==> src/rtl/coletor_palpite.sv <==
// coletor_palpite -- collects a multi-digit guess one confirmed digit at a time.
//
// A digit is sampled from `digito` on each `borda_subida` pulse while the
// collector is in COLETA. Digits above MAX_DIGITO, or equal to a digit already
// stored in the current guess, are rejected with a one-cycle `erro` pulse.
// Once NUM_DIGITOS digits are stored, the guess is offered on `palpite` with
// `palpite_valido` until the consumer raises `palpite_pronto`. A single ENTREGA
// cycle follows, then the guess is cleared and collection restarts.
//
// Ports
//   clock          in   single clock, rising edge
//   reset          in   asynchronous, active-high
//   borda_subida   in   one-cycle confirm pulse (debounced button edge)
//   digito[3:0]    in   switch value sampled on borda_subida
//   palpite_pronto in   consumer ready; transfer when high with palpite_valido
//   palpite[15:0]  out  guess, first digit in [15:12], last in [3:0]
//   palpite_valido out  full guess available
//   erro           out  one-cycle pulse per rejected entry
//   posicao[1:0]   out  digits stored so far while collecting
module coletor_palpite #(
    parameter int MAX_DIGITO  = 9,
    parameter int NUM_DIGITOS = 4
) (
    input  logic                     clock,
    input  logic                     reset,
    input  logic                     borda_subida,
    input  logic [3:0]               digito,
    input  logic                     palpite_pronto,
    output logic [4*NUM_DIGITOS-1:0] palpite,
    output logic                     palpite_valido,
    output logic                     erro,
    output logic [1:0]               posicao
);

    typedef enum logic [1:0] {
        COLETA  = 2'd0,
        CHEIO   = 2'd1,
        ENTREGA = 2'd2
    } estado_t;

    estado_t                  estado_q, estado_d;
    logic [4*NUM_DIGITOS-1:0] palpite_q, palpite_d;
    logic                     valido_q, valido_d;
    logic                     erro_q, erro_d;
    logic [1:0]               posicao_q, posicao_d;

    logic fora_faixa;
    logic duplicado;

    always_comb begin
        // Only positions already filled take part in the duplicate check, so
        // the zeroed nibbles of an empty guess never reject a leading 0.
        duplicado = 1'b0;
        for (int i = 0; i < NUM_DIGITOS; i++) begin
            if (2'(i) < posicao_q && palpite_q[4*(NUM_DIGITOS-1-i) +: 4] == digito)
                duplicado = 1'b1;
        end
        fora_faixa = {28'd0, digito} > 32'(MAX_DIGITO);

        estado_d  = estado_q;
        palpite_d = palpite_q;
        valido_d  = valido_q;
        erro_d    = 1'b0;
        posicao_d = posicao_q;

        case (estado_q)
            COLETA: begin
                valido_d = 1'b0;
                if (borda_subida) begin
                    if (fora_faixa || duplicado) begin
                        erro_d = 1'b1;
                    end else begin
                        for (int i = 0; i < NUM_DIGITOS; i++) begin
                            if (2'(i) == posicao_q)
                                palpite_d[4*(NUM_DIGITOS-1-i) +: 4] = digito;
                        end
                        if (posicao_q == 2'(NUM_DIGITOS-1)) begin
                            estado_d  = CHEIO;
                            valido_d  = 1'b1;
                            posicao_d = 2'd0;
                        end else begin
                            posicao_d = posicao_q + 2'd1;
                        end
                    end
                end
            end
            CHEIO: begin
                // Confirm pulses are ignored here; only the consumer moves us on.
                valido_d = 1'b1;
                if (palpite_pronto) begin
                    estado_d = ENTREGA;
                    valido_d = 1'b0;
                end
            end
            ENTREGA: begin
                estado_d  = COLETA;
                palpite_d = '0;
                valido_d  = 1'b0;
                posicao_d = 2'd0;
            end
            default: begin
                // Unused encoding: fall back to a clean, empty collector.
                estado_d  = COLETA;
                palpite_d = '0;
                valido_d  = 1'b0;
                posicao_d = 2'd0;
            end
        endcase
    end

    always_ff @(posedge clock or posedge reset) begin
        if (reset) begin
            estado_q  <= COLETA;
            palpite_q <= '0;
            valido_q  <= 1'b0;
            erro_q    <= 1'b0;
            posicao_q <= 2'd0;
        end else begin
            estado_q  <= estado_d;
            palpite_q <= palpite_d;
            valido_q  <= valido_d;
            erro_q    <= erro_d;
            posicao_q <= posicao_d;
        end
    end

    assign palpite        = palpite_q;
    assign palpite_valido = valido_q;
    assign erro           = erro_q;
    assign posicao        = posicao_q;

endmodule

==> config.mk <==
export PLATFORM = ihp-sg13g2
export DESIGN_NAME = coletor_palpite
export DESIGN_NICKNAME = d
export VERILOG_FILES = /design/src/rtl/coletor_palpite.sv
export SDC_FILE = /design/constraint.sdc
export NUM_CORES = 1
export LEC_CHECK = 0
export BUFFER_PORTS_ARGS = -buffer_cell sg13g2_buf_2
export CORE_UTILIZATION = 40
export DETAILED_ROUTE_END_ITERATION = 16
export REMOVE_ABC_BUFFERS = 1
export SKIP_LAST_GASP = 1
export SYNTH_ARGS = -nofsm -noshare
export SYNTH_HDL_FRONTEND = slang
export SYNTH_SLANG_ARGS = --single-unit
==> constraint.sdc <==
create_clock -name clock -period 1.75 [get_ports clock]
set_clock_uncertainty 0.2 [all_clocks]
set_input_delay 0.0875 -clock clock [delete_from_list [all_inputs] [get_ports clock]]
set_output_delay 0.0875 -clock clock [all_outputs]
set_load 0.03 [all_outputs]
## After elaboration in Yosys (flattened, before gate mapping)

Index checks and enable logic that the tools add are counted.

| storage, ports and cells | value |
|---|---|
| bits of input ports | 8 |
| logic and storage cells | 69 |
| output and inout port bits | 20 |
| bits in registers | 22 |

| cells by class | value |
|---|---|
| reduce and logical (&&, ||, !) cells | 12 |
| add/subtract/negate cells | 1 |
| mux-type cells | 27 |
| eq/ne operators | 16 |
| order comparisons | 4 |
| bitwise logic cells | 1 |

Operator list:

| kind | number |
|---|---|
| 2-to-1 mux 16 bit | 2 |
| one-hot mux 16 bit (2 select lines) | 1 |
| AND reduction 4 bit | 5 |
| 2-to-1 mux 4 bit | 4 |
| != test 2 bit (second input constant) | 8 |
| 2-to-1 mux 2 bit | 7 |
| == test 4 bit | 3 |
| 2-to-1 mux 1 bit | 10 |
| one-hot mux 2 bit (2 select lines) | 2 |
| == test 2 bit (first input constant) | 2 |
| greater-than comparator 4 bit (second input constant) | 1 |
| zero test 2 bit | 2 |
| < comparator 1 x 2 -> 1 bit (first input constant) | 2 |
| logical AND 1 bit | 3 |
| AND reduction 3 bit | 1 |
| adder 2 x 1 -> 2 bit (second input constant) | 1 |
| == test 1 x 2 -> 1 bit (first input constant) | 1 |
| == test 2 x 1 -> 1 bit (second input constant) | 1 |
| == test 2 bit (second input constant) | 1 |
| < comparator 2 bit (first input constant) | 1 |
| one-hot mux 1 bit (2 select lines) | 1 |
| logical OR 1 bit | 1 |
| inverter 1 bit | 1 |

## Depth between registers and ports, before layout

| depth | value |
|---|---|
| depth after elaboration | 9 |
| mapped depth | 7 |

## Worst setup path after synthesis

Ideal clock, no wire load.

| timing | value |
|---|---|
| path type | register to register |
| start | register palpite_q[13] (netlist: palpite[13]) |
| end | register palpite_q[4] (netlist: palpite[4]) |
| data arrival time | 1076 ps |
| data required time | 1428 ps |
| library setup time | 122 ps |
| period minus slack after synthesis | 1398 ps |
| slack | 352 ps |
| path buffers | 2 |
| stages on the path, launching flop included | 8 |
| cell sequence | dfrbpq_1 -> xor2_1 -> a21oi_1 -> a22oi_1 -> buf_2 -> and4_1 -> buf_2 -> mux2_1 |

| between the ends | value |
|---|---|
| word-level cells in the longest chain between the ends | 8 |

RTL lines:

| element | line | RTL |
|---|---|---|
| start, declared | 42 | `logic [4*NUM_DIGITOS-1:0] palpite_q, palpite_d;` |
| start signal, assigned | 120 | `palpite_q <= palpite_d;` |
| == test 4 bit | 55 | `if (2'(i) < posicao_q && palpite_q[4*(NUM_DIGITOS-1-i) +: 4] == digito)` |
| logical AND 1 bit | 55 |  |
| 2-to-1 mux 1 bit (3 in series) | 55 |  |
| logical OR 1 bit | 70 | `if (fora_faixa \|\| duplicado) begin` |
| != test 2 bit (no line) | n/a |  |
| AND reduction 4 bit (no line) | n/a |  |

Every way passes these cells.
A chain may end at the register's enable or synchronous reset.

## Final worst setup path

| timing | value |
|---|---|
| start | input port digito[1] |
| end | register palpite_q[2] (netlist: palpite[2]) |

| between the ends | value |
|---|---|
| word-level cells in the longest chain between the ends | 8 |
| elaborated cells on any way between the ends | 13 |

RTL lines:

| element | line | RTL |
|---|---|---|
| start, declared | 27 | `input logic [3:0] digito,` |
| == test 4 bit | 55 |  |
| logical AND 1 bit | 55 |  |
| 2-to-1 mux 1 bit (3 in series) | 55 |  |
| logical OR 1 bit (*) | 70 |  |
| != test 2 bit (no line) (*) | n/a |  |
| AND reduction 4 bit (no line) (*) | n/a |  |

Every way passes the cells marked *; elsewhere a longest branch is shown, timed or not.

==> flow_summary_export.csv <==
group,metric,value,unit
status,status,"complete, no violations",
worst_setup_path,cp_num_cells,8,
cts,htreeDepth,2,
detailed_routing,drt_iter0_drc,49,
worst_setup_path,r2r_setup_slack,0.29,ns
floorplan,taps,0,
worst_setup_path,critPathLaunchType,"input port",
global_route,grt_pass1_wl,6720,um
worst_setup_path,crit_path_top_delay_cell,"dlygate4sd3_1",
timing,setup-violations-final,0,
global_route,grt_max_degree,9,
timing,max_freq,0.624,GHz
timing,drv_fanout,0,
detailed_routing,drcViolationCount,0,
timing,worst_slack,0.148,ns
placement,gp_congestion,0.472,
logic_synthesis,syn_inst,127,
worst_setup_path,crit_end,"palpite[2]$_DFFE_PP0P_",
cts,clockBufferDepth,2,
cts,postCtsResizedCells,0,
worst_hold_path,min_path_type,"in2reg",
logic_synthesis,seq_area_frac_synth,0.500,
worst_hold_path,min_from,"borda_subida",
placement,numPortBuffers,27,
final_layout,syn2layout_area_growth,18.7,%
cts,ctsRootBufferMaster,"buf_4",
detailed_routing,wl,4200,um
floorplan,num_io_pins,28,
timing,slew-limit-headroom,0.896,
timing,hold_viol,0,
floorplan,die_h,108,um
worst_setup_path,path_max_fanout,8,
logic_synthesis,synth.avg_cell_area,17.0,um2
final_layout,nets,175,
pwr,power.leakage,180,nW
worst_setup_path,worst_r2r_endpoint,"palpite[2]$_DFFE_PP0P_",
worst_setup_path,end_kind,"flop",
global_route,grt_pass1_vias,1052,
logic_synthesis,syn_area,0.00216,mm2
floorplan,die_area,0.0118,mm2
detailed_routing,avgRoutedWirePerCell,25.2,um
cts,clock-sinks,22,
placement,preCtsSetupSlack,0.309,ns
timing,slew_violations,0,
timing,tns,0,ns
detailed_routing,dr.pass1.iters,4,
floorplan,initial_core_util,0.412,
pwr,ir_worst_vdd,4.00,mV
timing,finalCriticalPeriod,1.60,ns
cts,postCtsSetupRepairBufs,0,
timing,tightest_slew,0.262,ns
floorplan,die_w,108,um
worst_setup_path,cp.required,1.63,ns
global_route,grt_overflow,0,
cts,numCtsBuffers,5,
detailed_routing,postRouteAntennaNets,0,
cts,path_clk_slew,0.04,ns
worst_setup_path,cp_cell_sequence,"dlygate4sd3_1 -> buf_2 -> xor2_1 -> a21oi_1 -> a22oi_1 -> buf_1 -> and3_1 -> mux2_1",
job,max_cap_violations,0,
floorplan,coreArea,0.00524,mm2
placement,dp_hpwl,3170,um
floorplan,rows,19,
global_route,grt_antenna_before_repair,0,
final_layout,antennaDiodeCount,0,
detailed_routing,avgViaCountPerCell,5.99,
worst_setup_path,r2r.worst_path.cells,6,
logic_synthesis,synth_cell_types,25,
worst_setup_path,path_buf_inv,3,
cts,cts_tree,"done",
worst_setup_path,cp_data_arrival_time,1.48,ns
worst_setup_path,r2r-start,"posicao[1]$_DFFE_PP0P_",
final_layout,drive_above_1_share,0.210,
final_layout,utilization,0.489,
worst_setup_path,cp-startpoint,"digito[1]",
cts,worstSkewPairLatency,0.19,ns
worst_setup_path,path_class,"in2reg",
timing,rsz0062_at_grt,"false",
detailed_routing,vias,1001,
worst_setup_path,cpLargestDelayFamily,"buffers and inverters",
logic_synthesis,yosys_warnings,1,
worst_setup_path,slowest_delay,0.36,ns
pwr,p_per_area,770,mW/mm2
logic_synthesis,synth-seq-cells,22,
timing,post-route-period-util,0.915,
global_route,track_usage,0.0529,
==> stage by stage <==
stage               hold slack, ns  area [um2]  std cells  power [mW]
global route               0.00992        2560        167        2.08
global placement            0.0570        2410        156        1.75
detailed placement          0.0584        2410        156        1.76
finish                     0.00931        2560        167        1.97
CTS                        0.00139        2560        167        1.98
floorplan                  -0.0308        2120        122        1.52
==> routing by layer <==
metal	up-vias	wire, um	global-route usage
Metal1	526	-	-
Metal2	449	2390	0.147
Metal3	26	1690	0.0749
Metal4	0	126	0
Metal5	-	0	0
==> worst register-to-register path, stage delays in order (launching register included) <==
cell      delay (ns)
dfrbpq_1        0.22
inv_1           0.10
a21oi_1         0.11
a22oi_1         0.13
buf_1           0.18
and3_1          0.22
mux2_1          0.18
==> logic make-up after synthesis <==
family / count (synthesis) / synth area share
buffers and inverters: 9 / 0.0303
xor gates and xnor gates: 10 / 0.0673
AOI/OAI and AO/OA: 20 / 0.0891
muxes: 8 / 0.0673
and+or+nand+nor: 58 / 0.246
DFF: 22 / 0.500
==> power breakdown <==
part	internal, mW	switching (mW)
logic	0.306	0.398
clock network	0.109	0.115
registers	0.944	0.0997
==> worst min path at each step <==
stage | end | slack (ns) | cells after the start
2_1_floorplan | estado_q[0]$_DFFE_PP0P_ | -0.03 | 1
3_3_place_gp | palpite_valido$_DFF_PP0_ | 0.06 | 2
3_5_place_dp | palpite_valido$_DFF_PP0_ | 0.06 | 2
4_1_cts | erro$_DFF_PP0_ | 0.001 | 3
5_1_grt | erro$_DFF_PP0_ | 0.01 | 3
6_report | erro$_DFF_PP0_ | 0.009 | 3
==> timing repair <==
item / in CTS / in global routing
hold endpoints to repair: 6 / 0
hold buffers: 4 / 0
endpoints found under the setup margin: 0 / 0
==> area by class of cell <==
type                    instances  area [um2]
fillers                       315        2680
repair buffers                 38         361
multi-input cells              96        1010
flip-flops and latches         22        1080
clock buffers                   5        72.6
inverters                       4        23.6
clock inverters                 2        10.9
==> Yosys cell counts (all sizes together) <==
master | instances | area share
o21ai | 8 | 0.034
or2 | 1 | 0.0042
nand2b | 6 | 0.025
xnor2 | 2 | 0.013
dfrbpq | 22 | 0.50
nand4 | 2 | 0.010
xor2 | 8 | 0.054
inv | 4 | 0.011
and4 | 2 | 0.013
nor2 | 2 | 0.0067
nand2 | 13 | 0.044
buf | 5 | 0.019
nor3 | 2 | 0.012
and2 | 9 | 0.038
and3 | 3 | 0.018
nand3 | 6 | 0.025
a21o | 1 | 0.0059
a22oi | 1 | 0.0050
nor2b | 12 | 0.050
a21oi | 10 | 0.045
mux2 | 8 | 0.067
==> state kept, by name, summed over array words and instances, names as in the netlist <==
signal          cells
palpite            16
estado_q            2
posicao             2
erro                1
palpite_valido      1
==> layout by cell type (no fill, tap or decap), types with 2 or more instances in the layout <==
cell            n
a21oi_1         9
and2_1          9
and3_1          3
and4_1          2
buf_1           7
buf_2          27
buf_4           5
dfrbpq_1       22
dlygate4sd3_1   4
inv_1           5
mux2_1          8
nand2_1        13
nand2b_1        6
nand3_1         6
nand4_1         2
nor2_1          2
nor2b_1        12
o21ai_1         8
xnor2_1         2
xor2_1          8
Power figures use the tool's default switching activity.
